--- src/rtl/shift_register_bank.sv ---
// Word-wide shift chain of DEPTH stages with per-stage valid flags and a registered occupancy count.
// Define SHIFT_REGISTER_BANK_REVERSE_EN to build the BACK and ROT modes; without it, those modes hold.
module shift_register_bank #(
  parameter  int WIDTH = 8,
  parameter  int DEPTH = 4,
  localparam int CW    = $clog2(DEPTH + 1)
) (
  input  logic             Clk,
  input  logic             Reset,
  input  logic             Clear,
  input  logic             En,
  input  logic [1:0]       Mode,
  input  logic [WIDTH-1:0] D,
  output logic [WIDTH-1:0] Qtail,
  output logic [WIDTH-1:0] Qhead,
  output logic             ValidHead,
  output logic [CW-1:0]    Count,
  output logic             Full,
  output logic             Empty
);

  typedef enum logic [1:0] {
    MODE_HOLD = 2'b00,
    MODE_FWD  = 2'b01,
    MODE_BACK = 2'b10,
    MODE_ROT  = 2'b11
  } mode_e;

  logic [WIDTH-1:0] s_q [DEPTH];
  logic [WIDTH-1:0] s_d [DEPTH];
  logic [DEPTH-1:0] v_q, v_d;
  logic [CW-1:0]    cnt_q, cnt_d;
  mode_e            mode;

  assign mode = mode_e'(Mode);

  always_comb begin
    s_d   = s_q;
    v_d   = v_q;
    cnt_d = cnt_q;
    if (Clear) begin
      v_d   = '0;
      cnt_d = '0;
    end else if (En) begin
      case (mode)
        MODE_FWD: begin
          for (int unsigned i = 1; i < DEPTH; i++) s_d[i] = s_q[i-1];
          s_d[0] = D;
          v_d    = {v_q[DEPTH-2:0], 1'b1};
          // A new valid word only raises occupancy if it did not push a valid one out.
          if (!v_q[DEPTH-1]) cnt_d = cnt_q + CW'(1);
        end
`ifdef SHIFT_REGISTER_BANK_REVERSE_EN
        MODE_BACK: begin
          for (int unsigned i = 0; i < DEPTH - 1; i++) s_d[i] = s_q[i+1];
          s_d[DEPTH-1] = D;
          v_d          = {1'b1, v_q[DEPTH-1:1]};
          if (!v_q[0]) cnt_d = cnt_q + CW'(1);
        end
        MODE_ROT: begin
          for (int unsigned i = 1; i < DEPTH; i++) s_d[i] = s_q[i-1];
          s_d[0] = s_q[DEPTH-1];
          v_d    = {v_q[DEPTH-2:0], v_q[DEPTH-1]};
        end
`endif
        default: ;
      endcase
    end
  end

  always_ff @(posedge Clk) begin
    if (Reset) begin
      for (int unsigned i = 0; i < DEPTH; i++) s_q[i] <= '0;
      v_q   <= '0;
      cnt_q <= '0;
    end else begin
      s_q   <= s_d;
      v_q   <= v_d;
      cnt_q <= cnt_d;
    end
  end

  assign Qtail     = s_q[0];
  assign Qhead     = s_q[DEPTH-1];
  assign ValidHead = v_q[DEPTH-1];
  assign Count     = cnt_q;
  assign Full      = (cnt_q == CW'(DEPTH));
  assign Empty     = (cnt_q == '0);

endmodule

--- config.mk ---
export PLATFORM = asap7
export DESIGN_NAME = shift_register_bank
export DESIGN_NICKNAME = d
export VERILOG_FILES = /design/src/rtl/shift_register_bank.sv
export SDC_FILE = /design/constraint.sdc
export NUM_CORES = 1
export LEC_CHECK = 0
export BUFFER_PORTS_ARGS = -buffer_cell BUFx4_ASAP7_75t_R
export CAP_MARGIN = 30
export CORE_MARGIN = 1
export CORE_UTILIZATION = 35
export CORNER = BC
export CTS_CLUSTER_SIZE = 16
export DETAILED_ROUTE_END_ITERATION = 16
export PLACE_DENSITY = 0.64
export SYNTH_ARGS = -nofsm -noshare
export SYNTH_HDL_FRONTEND = slang
export SYNTH_SLANG_ARGS = --single-unit
--- constraint.sdc ---
# times in ps, capacitances in fF
create_clock -name Clk -period 150 [get_ports Clk]
set_input_delay 7.5 -clock Clk [delete_from_list [all_inputs] [get_ports Clk]]
set_output_delay 7.5 -clock Clk [all_outputs]
set_load 5 [all_outputs]
# After elaboration in Yosys (flattened, before gate mapping)
# Index checks and enable logic that the tools add are counted.
[classes]
add_sub_neg = 1
eq_ne = 2
bitwise = 2
reduce_logical = 5
[op_table]
columns = ["cell", "count"]
rows = [
  ["3-bit AND reduction", 2],
  ["3-bit by 1-bit adder with 3-bit output, second input constant", 1],
  ["3-bit equality test, second input constant", 1],
  ["3-bit zero test", 1],
  ["2-bit by 1-bit equality test with 1-bit output, second input constant", 1],
  ["1-bit NOT", 2],
  ["2-bit AND reduction", 1],
  ["2-bit OR reduction", 1],
]
[word_totals]
regBits = 39
input_bits = 14
out_inout_bits = 22
elab_cells = 16

# Logic depth before layout (Yosys ltp)
# Gate-level depths: netlist (run 1).
[logic_depth]
ltp_word = 2
ltp_mapped = 6

# Worst setup path after synthesis (run 1)
# Ideal clock, no wire load.
[synth_path]
path_type = "register to register"
startpoint = "reg v_q[3]"
endpoint = "reg cnt_q[2] (netlist: Count[2])"
t_required_ps = 134.7
synth_period_minus_slack_ps = 138.2
n_path_buf = 0
stages_incl_launch_ff = 5
slack_ps = 11.8
arrival_time_ps = 122.8
path_cell_list = "DFFHQNx1 > INVx2 > OR5x1 > OAI21x1 > AND3x1"
[synth_via]
elab_chain_cells = 2
[synth_lines]
columns = ["item", "line", "source"]
rows = [
  ["start: declaration", "31", "logic [DEPTH-1:0] v_q, v_d;"],
  ["start signal: assignment", "78", "v_q <= v_d;"],
  ["1-bit NOT (no line)", "-", ""],
  ["3-bit AND reduction (no line)", "-", ""],
  ["end signal: assignment", "79", "cnt_q <= cnt_d;"],
  ["end: declaration", "32", "logic [CW-1:0] cnt_q, cnt_d;"],
]
# Every way passes these cells.
# A chain may end at the register's enable or synchronous reset.

# Final worst setup path (run 1)
[layout_path]
startpoint = "reg cnt_q[1] (netlist: Count[1])"
endpoint = "out Empty"
[layout_via]
elab_chain_cells = 1
[layout_lines]
columns = ["item", "line", "source"]
rows = [
  ["3-bit zero test", "88", "assign Empty = (cnt_q == '0);"],
  ["end: declaration", "19", "output logic Empty"],
]
# Every way passes these cells.

==> impl_summary.log, run 1 <==
INFO  metric post_syn_nets = 208
INFO  metric cpMaxStageDelayCell = DFFHQNx2_ASAP7_75t_R
INFO  metric power_density = 25100 nW/um^2
INFO  metric combinationalPowerShare = 12.2%
INFO  metric post_drt_wl_per_cell = 1.18 um
INFO  metric p_sw_share = 23.6%
INFO  metric detailedRoute.firstIterationViolations = 26
INFO  metric syn-instance-count = 194
INFO  metric vias_per_cell = 5.33
INFO  metric first_global_vias = 1342
INFO  metric clk_path_buf_depth = 2
INFO  metric clock_sink_count = 39
INFO  metric maxSlewViolCount = 0
INFO  metric worst_slew_pin_slew = 52.3 ps
INFO  metric worst_ir_drop_vdd = 0.00459 V
INFO  metric syn_area = 24.6 sq um
INFO  metric detail_route.first_pass.iterations = 2
INFO  metric synth_top_area_share = 46.2%
INFO  metric insertion_delay = 38 ps
INFO  metric finalCritPeriodShare = 95.7%
INFO  metric totalNegativeSetupSlack = 0 ps
INFO  metric wl_m2 = 148 um
INFO  metric critical_path_required = 143 ps
INFO  metric path_delay_family = flip-flops
INFO  metric overflow = 0
INFO  metric layout_setup_ws = 6.46 ps
INFO  metric hold_path.startpoint = D[1]
INFO  metric crit_start = Count[1]$_SDFFE_PP0P_
INFO  metric yosys.cell_count.top_type = INVx1_ASAP7_75t_R
INFO  metric max_freq = 6970 MHz
INFO  metric cts.reportedPaths.clkPinSlew = 25 ps
INFO  metric ctsRootBufferMaster = BUFx2_ASAP7_75t_R
INFO  metric p_switching = 174 uW
INFO  metric max_slew_margin = 83.7%
INFO  metric synth-seq-cells = 39
INFO  metric timing_hold_violations_final = 0
INFO  metric diodes = 0
INFO  metric place.port_buffers = 35
INFO  metric dp_hpwl = 231 um
INFO  metric grt_setup_unrepaired = false
INFO  metric cts_buffers = 5
INFO  metric postSynth.asyncResetShare = 0%
INFO  metric detailedPlace.worstSlack = 10.6 ps
INFO  metric drive_above_1_share = 44.0%
INFO  metric core = 67.4 sq um
INFO  metric design.portCount = 36
INFO  metric postSynthAreaPerCell = 0.127 sq um
INFO  metric p_clk_share = 31.3%
INFO  metric worstPathCellList = AND3x1 > BUFx4
INFO  metric route.m4.wl = 19 um
INFO  metric crit_path_max_fanout = 7
INFO  metric cp_slowest_stage_delay = 56 ps
INFO  metric max_cap_viol_count = 0
INFO  metric drtAntennaViolNets = 0
INFO  metric yosys_warnings = 1
INFO  metric timing.setup.critical_path_class = reg2out
INFO  metric post-route-drc-count = 0
INFO  metric period_minus_slack = 144 ps
INFO  metric cts_htree_levels = 2
INFO  metric maximum_number_of_pins_on_one_net_before_global_route_repair = 33
INFO  metric worst_setup_ep_type = output pin
INFO  metric place_congestion = 0.491
INFO  metric postRouteWirelength = 336 um
INFO  metric total_leakage_power = 19.0 nW
INFO  metric die-area = 108 sq um
INFO  metric finalSetupViolCount = 0
INFO  metric synth_top_flop_cell = DFFHQNx1_ASAP7_75t_R
INFO  metric grt_util_all_layers = 4.05%
INFO  metric worst_hold_path_type = in2reg
INFO  metric seq_area_frac_synth = 46.2%
INFO  metric dr_total_vias = 1519
INFO  metric layout-area-overhead-vs-synth = 19.1%
INFO  metric rows = 30
INFO  metric routed-wl-m3 = 146 um
INFO  metric cts_tree = built
INFO  metric critical_path_arrival = 136 ps
INFO  metric die-width = 10.4 um
INFO  metric ys_top_cells_by_count = INVx1_ASAP7_75t_R (41), DFFHQNx1_ASAP7_75t_R (39), NAND2x1_ASAP7_75t_R (35), OA211x2_ASAP7_75t_R (35), BUFx2_ASAP7_75t_R (21)
INFO  metric yosys.cell_types.count = 18
INFO  metric status = finished clean
INFO  metric worst_path_bufs_invs = 1
INFO  metric die_h = 10.4 um
INFO  metric synth_top_cell_by_area = DFFHQNx1_ASAP7_75t_R
INFO  metric netlist_top_cells_area = DFFHQNx1_ASAP7_75t_R (46%), OA211x2_ASAP7_75t_R (17%), NAND2x1_ASAP7_75t_R (12%), INVx1_ASAP7_75t_R (7.3%), BUFx2_ASAP7_75t_R (6.2%)
INFO  metric cell_internal_power = 562 uW
INFO  metric initial_core_util = 36.5%
INFO  metric fin_nets = 239
INFO  metric grt_pass1_wl = 572 um
INFO  metric reg2reg_from = v_q[3]$_SDFFE_PP0P_
INFO  metric start_kind = flop
INFO  metric sequentialPowerShare = 56.5%
INFO  metric clock_skew = 2.62 ps
## worst register-to-register path, stage by stage (launching register included)
cell	delay (ps)
DFFHQNx1_ASAP7_75t_R	44
INVx2_ASAP7_75t_R	9
OR5x1_ASAP7_75t_R	41
OAI21x1_ASAP7_75t_R	13
AND3x1_ASAP7_75t_R	19
## path summary, 6_finish.rpt
check / endpoint / slack, ps / cells past startpoint
min reg2reg: v_q[0]$_SDFFE_PP0P_ / 50 / 2
max: Empty / 6 / 2
min: Qtail[1]$_SDFFE_PP0P_ / 4 / 3
max reg2reg: Count[2]$_SDFFE_PP0P_ / 20 / 4
## cell type report
class	instances	area [sq um]
clock buffers	7	0.714
fillers	363	38.1
inverters	43	1.91
multi-input cells	84	8.53
flip-flops and latches	39	11.4
well taps	60	1.75
repair buffers	52	5.02
## metal layers
metal	GRT usage, %	share of wire, %	vias to the layer above
M5	2.51	6.3	0
M1	-	-	657
M6	0	0	0
M7	0	0	-
M4	2.05	5.7	28
M2	8.99	44	781
M3	6.59	43	53
## power groups by stage
stage	Sequential [mW]	Combinational [mW]	Clock, mW
2_1_floorplan	0.431	0.0671	0
4_1_cts	0.416	0.0907	0.234
5_1_grt	0.417	0.0945	0.245
6_report	0.415	0.0900	0.230
3_5_place_dp	0.431	0.0843	0
3_3_place_gp	0.431	0.0840	0
## flip-flops by register name, indices dropped and copies added (netlist names)
| register | cells |
|---|---|
| Count | 3 |
| Qhead | 8 |
| Qtail | 8 |
| s_q | 16 |
| v_q | 4 |
## placed cells by master, fill, tap and decap left out
master / instances
NAND2x1_ASAP7_75t_R: 35
AND3x1_ASAP7_75t_R: 5
DFFHQNx2_ASAP7_75t_R: 1
OR3x1_ASAP7_75t_R: 1
INVx1_ASAP7_75t_R: 41
BUFx4_ASAP7_75t_R: 35
BUFx4f_ASAP7_75t_R: 1
BUFx12_ASAP7_75t_R: 1
OA211x2_ASAP7_75t_R: 35
BUFx2_ASAP7_75t_R: 16
INVx2_ASAP7_75t_R: 2
BUFx6f_ASAP7_75t_R: 2
DFFHQNx1_ASAP7_75t_R: 38
OR4x2_ASAP7_75t_R: 1
OA21x2_ASAP7_75t_R: 1
AO21x1_ASAP7_75t_R: 1
OR5x1_ASAP7_75t_R: 1
NOR2x1_ASAP7_75t_R: 1
AOI21x1_ASAP7_75t_R: 1
BUFx3_ASAP7_75t_R: 4
OAI21x1_ASAP7_75t_R: 2
## kinds of logic (layout without fill, tap and decap cells)
family	after synthesis	in the layout	synth area share, %
buffers and inverters	71	102	19.2
AND/OR/NAND/NOR	44	44	15.8
AO/OA/AOI/OAI	40	40	18.8
flip-flops	39	39	46.2
## what timing repair did
action,4_1_cts,5_1_grt
endpoints found under the setup margin,0,2
hold endpoints to repair,11,0
resized for setup,0,1
setup buffers,0,1
hold buffers,11,0
## through the flow
stage | cell area (sq um) | hold WS, ps | utilization [%] | instances | power, mW
detailed placement | 27.7 | 35.4 | 41.1 | 266 | 0.516
global placement | 27.7 | 35.3 | 41.1 | 266 | 0.515
floorplan | 24.6 | 18.6 | - | 194 | 0.498
global route | 29.3 | 1.67 | 43.5 | 285 | 0.756
CTS | 29.2 | 2.53 | 43.4 | 284 | 0.740
finish | 29.3 | 3.61 | 43.5 | 285 | 0.735
(Power assumes the default switching activity.)
==> inputs of run 2 (changes only) <==
ABC_AREA = 1   (was default)
PLACE_DENSITY = 0.63   (was 0.64)
==> impl_summary.log, run 2 <==
INFO  metric status = finished clean
INFO  metric postSynthAreaPerCell = 0.128 sq um (+0.56%)
INFO  metric filler_cell_count = 457 (+26%)
INFO  metric timing_hold_violations_final = 0 (unchanged)
INFO  metric die_h = 11.4 um (+10%)
INFO  metric timing.setup.critical_path_class = reg2out
INFO  metric max_freq = 6930 MHz (-0.47%)
INFO  metric wl_m2 = 184 um (+24%)
INFO  metric cts_htree_levels = 2 (unchanged)
INFO  metric combinationalPowerShare = 13.7% (+1.5 points)
INFO  metric worst_ir_drop_vdd = 0.00382 V (-17%)
INFO  metric max_slew_margin = 81.5% (-2.1 points)
INFO  metric postRouteWirelength = 442 um (+32%)
INFO  metric totalNegativeSetupSlack = 0 ps (unchanged)
INFO  metric clk_path_buf_depth = 2 (unchanged)
INFO  metric maxSlewViolCount = 0 (unchanged)
INFO  metric cell_internal_power = 486 uW (-13%)
INFO  metric sequentialPowerShare = 57.4% (+0.9 points)
INFO  metric place_congestion = 0.493 (+0.24%)
INFO  metric place.port_buffers = 35 (unchanged)
INFO  metric yosys_warnings = 1 (unchanged)
INFO  metric dr_total_vias = 1924 (+27%)
INFO  metric synth_top_flop_cell = DFFHQNx1_ASAP7_75t_R
INFO  metric ctsRootBufferMaster = BUFx2_ASAP7_75t_R
INFO  metric worst_setup_ep_type = output pin
INFO  metric grt_pass1_wl = 772 um (+35%)
INFO  metric vias_per_cell = 5.59 (+4.9%)
INFO  metric clock_skew = 2.57 ps (-0.0426 ps)
INFO  metric cts.reportedPaths.clkPinSlew = 27 ps (+2 ps)
INFO  metric power_density = 18800 nW/um^2 (-25%)
INFO  metric fin_nets = 289 (+21%)
INFO  metric clock_sink_count = 39 (unchanged)
INFO  metric critical_path_arrival = 137 ps (about the same)
INFO  metric largest-register = s_q
INFO  metric diodes = 0 (unchanged)
INFO  metric design.portCount = 36 (unchanged)
INFO  metric die-width = 11.4 um (+10%)
INFO  metric first_global_vias = 1847 (+38%)
INFO  metric crit_path_max_fanout = 3 (-4)
INFO  metric grt_setup_unrepaired = false
INFO  metric syn-instance-count = 244 (+26%)
INFO  metric ys_top_cells_by_count = INVx1_ASAP7_75t_R (42), AOI21x1_ASAP7_75t_R (39), DFFHQNx1_ASAP7_75t_R (39)
INFO  metric p_sw_share = 29.2% (+5.6 points)
INFO  metric drtAntennaViolNets = 0 (unchanged)
INFO  metric post_drt_wl_per_cell = 1.28 um (+9.0%)
INFO  metric p_clk_share = 28.9% (-2.4 points)
INFO  metric core = 86.3 sq um (+28%)
INFO  metric post-route-drc-count = 0 (unchanged)
INFO  metric postSynth.asyncResetShare = 0% (unchanged)
INFO  metric finalCritPeriodShare = 96.1% (+0.45 points)
INFO  metric route.m4.wl = 26 um (+37%)
INFO  metric grt_util_all_layers = 4.29% (+0.23 points)
INFO  metric layout_setup_ws = 5.78 ps (-0.679 ps)
INFO  metric worst_hold_path_type = in2reg
INFO  metric drive_above_1_share = 27.2% (-17 points)
INFO  metric rows = 34 (+13%)
INFO  metric post_syn_nets = 258 (+24%)
INFO  metric layout.cells.most_common_list = INVx1_ASAP7_75t_R (40), AOI21x1_ASAP7_75t_R (39), DFFHQNx1_ASAP7_75t_R (37)
INFO  metric detail_route.first_pass.iterations = 2 (unchanged)
INFO  metric seq_area_frac_synth = 36.5% (-9.7 points)
INFO  metric yosys.cell_count.top_type = INVx1_ASAP7_75t_R
INFO  metric synth_top_area_share = 36.5% (-9.7 points)
INFO  metric netlist_top_cells_area = DFFHQNx1_ASAP7_75t_R (37%), NAND3x1_ASAP7_75t_R (16%), AOI21x1_ASAP7_75t_R (15%), AO21x1_ASAP7_75t_R (9.0%), INVx1_ASAP7_75t_R (5.9%)
INFO  metric layout-area-overhead-vs-synth = 17.6%
INFO  metric insertion_delay = 39 ps (about the same)
INFO  metric p_switching = 201 uW (+16%)
INFO  metric cts_tree = built
INFO  metric worst_slew_pin_slew = 59.1 ps (+6.83 ps)
INFO  metric largest_register_ff_count = 16 (unchanged)
INFO  metric cts_buffers = 5 (unchanged)
INFO  metric syn_area = 31.1 sq um (+26%)
INFO  metric synth_top_cell_by_area = DFFHQNx1_ASAP7_75t_R
INFO  metric initial_core_util = 36.1% (-0.45 points)
INFO  metric overflow = 0 (unchanged)
INFO  metric total_leakage_power = 21.9 nW (+16%)
INFO  metric synth-seq-cells = 39 (unchanged)
INFO  metric critical_path_required = 143 ps (about the same)
INFO  metric maximum_number_of_pins_on_one_net_before_global_route_repair = 40 (+21%)
INFO  metric finalSetupViolCount = 0 (unchanged)
INFO  metric detailedPlace.worstSlack = 20.7 ps (+10.1 ps)
INFO  metric final_common_cell = INVx1_ASAP7_75t_R
INFO  metric period_minus_slack = 144 ps (+0.679 ps)
INFO  metric postLayoutCoreUtil = 42.4% (-1.1 points)
INFO  metric die-area = 131 sq um (+21%)
INFO  metric yosys.cell_types.count = 18 (unchanged)
INFO  metric max_cap_viol_count = 0 (unchanged)
INFO  metric detailedRoute.firstIterationViolations = 99 (+280%)
INFO  metric dp_hpwl = 309 um (+34%)
INFO  metric routed-wl-m3 = 210 um (+44%)
INFO  metric start_kind = flop
==> run 2: per-stage QoR <==
step | hold slack [ps] | cell area [sq um] | power [mW] | instances
2_1_floorplan | 16.0 | 31.1 | 0.481 | 244
3_5_place_dp | 34.7 | 34.7 | 0.499 | 320
4_1_cts | 1.49 | 36.4 | 0.691 | 342
3_3_place_gp | 34.5 | 34.7 | 0.498 | 320
6_report | 2.11 | 36.6 | 0.687 | 344
5_1_grt | 0.835 | 36.6 | 0.706 | 344
==> run 2: layout make-up <==
type	count	area, sq um	share of cell area [%]
clock inverters	2	0.146	0.398
clock buffers	6	0.437	1.19
multi-input cells	128	15.1	41.1
well taps	68	1.98	5.42
flip-flops and latches	39	11.4	31.1
repair buffers	58	5.66	15.5
inverters	43	1.92	5.26
==> run 2: final timing paths <==
path | from | end | slack, ps | cells past startpoint
worst min register to register | s_q[15]$_SDFFE_PP0P_ | s_q[15]$_SDFFE_PP0P_ | 46 | 2
worst min-delay path | Mode[0] | Count[2]$_SDFFE_PP0P_ | 2 | 4
worst max-delay path | Count[2]$_SDFFE_PP0P_ | Full | 6 | 3
worst max register to register | Count[2]$_SDFFE_PP0P_ | Count[2]$_SDFFE_PP0P_ | 27 | 6
==> run 2: per-layer routing <==
metal	share of wire (%)	vias to the layer above	GRT usage, %
M1	-	827	-
M2	42	1019	9.42
M3	48	51	7.98
M4	5.9	27	1.89
M5	4.5	0	1.80
M6	0	0	0
M7	0	-	0
==> run 2: kinds of logic after synthesis <==
| group | synth area share (%) |
|---|---|
| AOI/OAI and AO/OA | 25.4 |
| xor gates and xnor gates | 0.515 |
| DFF | 36.5 |
| buffers and inverters | 15.3 |
| and+or+nand+nor | 22.2 |
==> run 2: critical path: stages (launching register included) <==
cell and delay (ps):
DFFHQNx1_ASAP7_75t_R 49, INVx2_ASAP7_75t_R 9, AND3x1_ASAP7_75t_R 17, BUFx4_ASAP7_75t_R 21
==> run 2: power groups by stage <==
stage	Combinational [mW]	Sequential, mW	Clock (mW)
final	0.0944	0.394	0.199
after global routing	0.0987	0.394	0.213
after CTS	0.0953	0.394	0.202
after detailed placement	0.0886	0.410	0
after global placement	0.0882	0.410	0
after floorplan	0.0713	0.410	0
==> run 2: repair_timing <==
item	4_1_cts	5_1_grt
endpoints found under the setup margin	4	1
hold buffers	11	0
gates resized for setup	3	1
setup buffers	3	2
hold endpoints to repair	12	0
==> inputs of run 3 (changes only) <==
--- a/config.mk
+++ b/config.mk
@@ -10,2 +10,4 @@
 export CAP_MARGIN = 30
+export CELL_PAD_IN_SITES_DETAIL_PLACEMENT = 2
+export CELL_PAD_IN_SITES_GLOBAL_PLACEMENT = 2
 export CORE_MARGIN = 1
@@ -15,3 +17,3 @@
 export DETAILED_ROUTE_END_ITERATION = 16
-export PLACE_DENSITY = 0.63
+export PLACE_DENSITY = 0.85
 export SYNTH_ARGS = -nofsm -noshare
==> constraint.sdc (replaced) <==
# times in ps, capacitances in fF
create_clock -name Clk -period 150 [get_ports Clk]
set_input_delay 15 -clock Clk [delete_from_list [all_inputs] [get_ports Clk]]
set_output_delay 15 -clock Clk [all_outputs]
set_load 5 [all_outputs]
==> impl_summary.log, run 3 (same netlist as run 2, synthesis figures left out) <==
INFO  metric post-route-drc-count = 0 (unchanged)
INFO  metric ctsRootBufferMaster = BUFx2_ASAP7_75t_R
INFO  metric wl_m2 = 201 um (+9.2%)
INFO  metric rows = 34 (unchanged)
INFO  metric crit_path_max_fanout = 3 (unchanged)
INFO  metric status = finished clean
INFO  metric largest-register = s_q
INFO  metric finalCritPeriodShare = 97.5% (+1.3 points)
INFO  metric maximum_number_of_pins_on_one_net_before_global_route_repair = 37 (-7.5%)
INFO  metric die-width = 11.4 um (unchanged)
INFO  metric period_minus_slack = 146 ps (+1.96 ps)
INFO  metric grt_pass1_wl = 892 um (+16%)
INFO  metric max_freq = 6840 MHz (-1.3%)
INFO  metric timing_hold_violations_final = 0 (unchanged)
INFO  metric largest_register_ff_count = 16 (unchanged)
INFO  metric clock_skew = 3.45 ps (+0.871 ps)
INFO  metric cts_buffers = 5 (unchanged)
INFO  metric diodes = 0 (unchanged)
INFO  metric total_leakage_power = 22.1 nW (+0.69%)
INFO  metric clk_path_buf_depth = 2 (unchanged)
INFO  metric cts_htree_levels = 2 (unchanged)
INFO  metric power_density = 18400 nW/um^2 (-1.8%)
INFO  metric design.portCount = 36 (unchanged)
INFO  metric core = 86.3 sq um (unchanged)
INFO  metric placement.cell_area = 34.8 sq um (about the same)
INFO  metric die_h = 11.4 um (unchanged)
INFO  metric fin_nets = 287 (-0.69%)
INFO  metric worst_hold_path_type = in2reg
INFO  metric max_slew_margin = 78.6% (-3.0 points)
INFO  metric worst_ir_drop_vdd = 0.00464 V (+21%)
INFO  metric start_kind = flop
INFO  metric m3_usage = 10.3% (+2.3 points)
INFO  metric overflow = 0 (unchanged)
INFO  metric detail_route.first_pass.iterations = 3 (+1)
INFO  metric worst_slew_pin_slew = 68.6 ps (+9.51 ps)
INFO  metric filler_cell_count = 541 (+18%)
INFO  metric dp_hpwl = 352 um (+14%)
INFO  metric critical_path_required = 135 ps (-7 ps)
INFO  metric route.m4.wl = 21 um (-19%)
INFO  metric insertion_delay = 39 ps (about the same)
INFO  metric worst_case_register_to_register_setup_slack = 30 ps (+3 ps)
INFO  metric m4_layer_usage_reported_by_global_route = 2.04% (+0.15 points)
INFO  metric layout.cell_area.non_filler = 36.6 sq um (-0.12%)
INFO  metric layout-area-overhead-vs-synth = 17.5%
INFO  metric power = 674 uW (-1.9%)
INFO  metric routed-wl-m3 = 254 um (+21%)
INFO  metric critical_path_arrival = 131 ps (-6 ps)
INFO  metric postRouteWirelength = 501 um (+13%)
INFO  metric die-area = 131 sq um (unchanged)
INFO  metric grt_setup_unrepaired = true
INFO  metric layout.cells.most_common_list = INVx1_ASAP7_75t_R (39), AOI21x1_ASAP7_75t_R (39), DFFHQNx1_ASAP7_75t_R (37)
INFO  metric cts_tree = built
INFO  metric cts.reportedPaths.clkPinSlew = 26 ps (about the same)
INFO  metric grt_most_used_layer = M3
INFO  metric drive_above_1_share = 26.7% (-0.43 points)
INFO  metric dr_total_vias = 1889 (-1.8%)
INFO  metric post_drt_wl_per_cell = 1.47 um (+14%)
INFO  metric place.port_buffers = 35 (unchanged)
INFO  metric clock_sink_count = 39 (unchanged)
INFO  metric drtAntennaViolNets = 0 (unchanged)
INFO  metric first_global_vias = 2034 (+10%)
INFO  metric detailedRoute.firstIterationViolations = 40 (-60%)
INFO  metric grt_use_m2 = 10.3% (+0.84 points)
INFO  metric vias_per_cell = 5.54 (-0.96%)
INFO  metric worst_setup_ep_type = output pin
INFO  metric grt_util_all_layers = 5.03% (+0.75 points)
INFO  metric timing.setup.critical_path_class = reg2out
INFO  metric initial_core_util = 36.1% (unchanged)
INFO  metric place_congestion = 0.491 (-0.41%)
INFO  metric finalSetupViolCount = 0 (unchanged)
INFO  metric maxSlewViolCount = 0 (unchanged)
INFO  metric max_cap_viol_count = 0 (unchanged)
[run 3: changes by cell type in the layout (fill, tap and decap cells not counted)]
cell	change
BUFx4_ASAP7_75t_R	-2
INVx1_ASAP7_75t_R	-1
INVx2_ASAP7_75t_R	+1
INVx3_ASAP7_75t_R	-1
BUFx6f_ASAP7_75t_R	+3
BUFx4f_ASAP7_75t_R	+1
BUFx3_ASAP7_75t_R	-3
BUFx2_ASAP7_75t_R	-1
[run 3: final cells by class]
cell class	count	area (sq um)	share of cell area (%)
clock buffers	6	0.437	1.20
clock inverters	1	0.0729	0.199
inverters	43	1.94	5.30
multi-input cells	128	15.1	41.2
flip-flops and latches	39	11.4	31.2
well taps	68	1.98	5.42
repair buffers	56	5.67	15.5
[run 3: where the power goes]
| group | internal (mW) | leakage (nW) | switching, mW |
|---|---|---|---|
| clock network | 0.0574 | 0.310 | 0.128 |
| logic | 0.0324 | 15.2 | 0.0626 |
| registers | 0.393 | 6.52 | 0.00151 |
[run 3: metal layers]
layer	share of wire, %	vias up
M1	-	822
M2	40	993
M3	51	45
M4	4.2	29
M5	4.6	0
M6	0	0
M7	0	-
[run 3: critical path, cell delays in order (launching register included)]
cell and delay [ps]:
DFFHQNx1_ASAP7_75t_R 46, INVx2_ASAP7_75t_R 11, AND3x1_ASAP7_75t_R 21, BUFx6f_ASAP7_75t_R 15
[run 3: per-stage QoR]
stage / util (%) / cells / setup WS, ps / hold WS, ps / setup TNS, ps
5_1_grt: 42.4 / 341 / -2.93 / 5.18 / -2.93
3_5_place_dp: 40.3 / 319 / 19.7 / 41.8 / 0
4_1_cts: 42.3 / 340 / -2.01 / 4.58 / -2.01
3_3_place_gp: 40.3 / 319 / 21.1 / 41.7 / 0
2_1_floorplan: - / 244 / 25.7 / 23.5 / 0
6_report: 42.4 / 341 / 3.82 / 5.52 / 0
[run 3: final timing paths]
| check | cells after the start | from | end |
|---|---|---|---|
| max | 3 | Count[2]$_SDFFE_PP0P_ | Full |
| max reg2reg | 4 | Count[0]$_SDFFE_PP0P_ | Count[1]$_SDFFE_PP0P_ |
| min reg2reg | 2 | s_q[12]$_SDFFE_PP0P_ | s_q[12]$_SDFFE_PP0P_ |
| min | 4 | En | v_q[3]$_SDFFE_PP0P_ |
[run 3: timing repair]
action                     CTS  global route
hold buffers                10             0
gates resized for setup      6             2
gates cloned                 0             0
setup endpoints to repair    4             3
setup buffers                4             1
pin swaps                    1             0
hold endpoints to repair     9             0
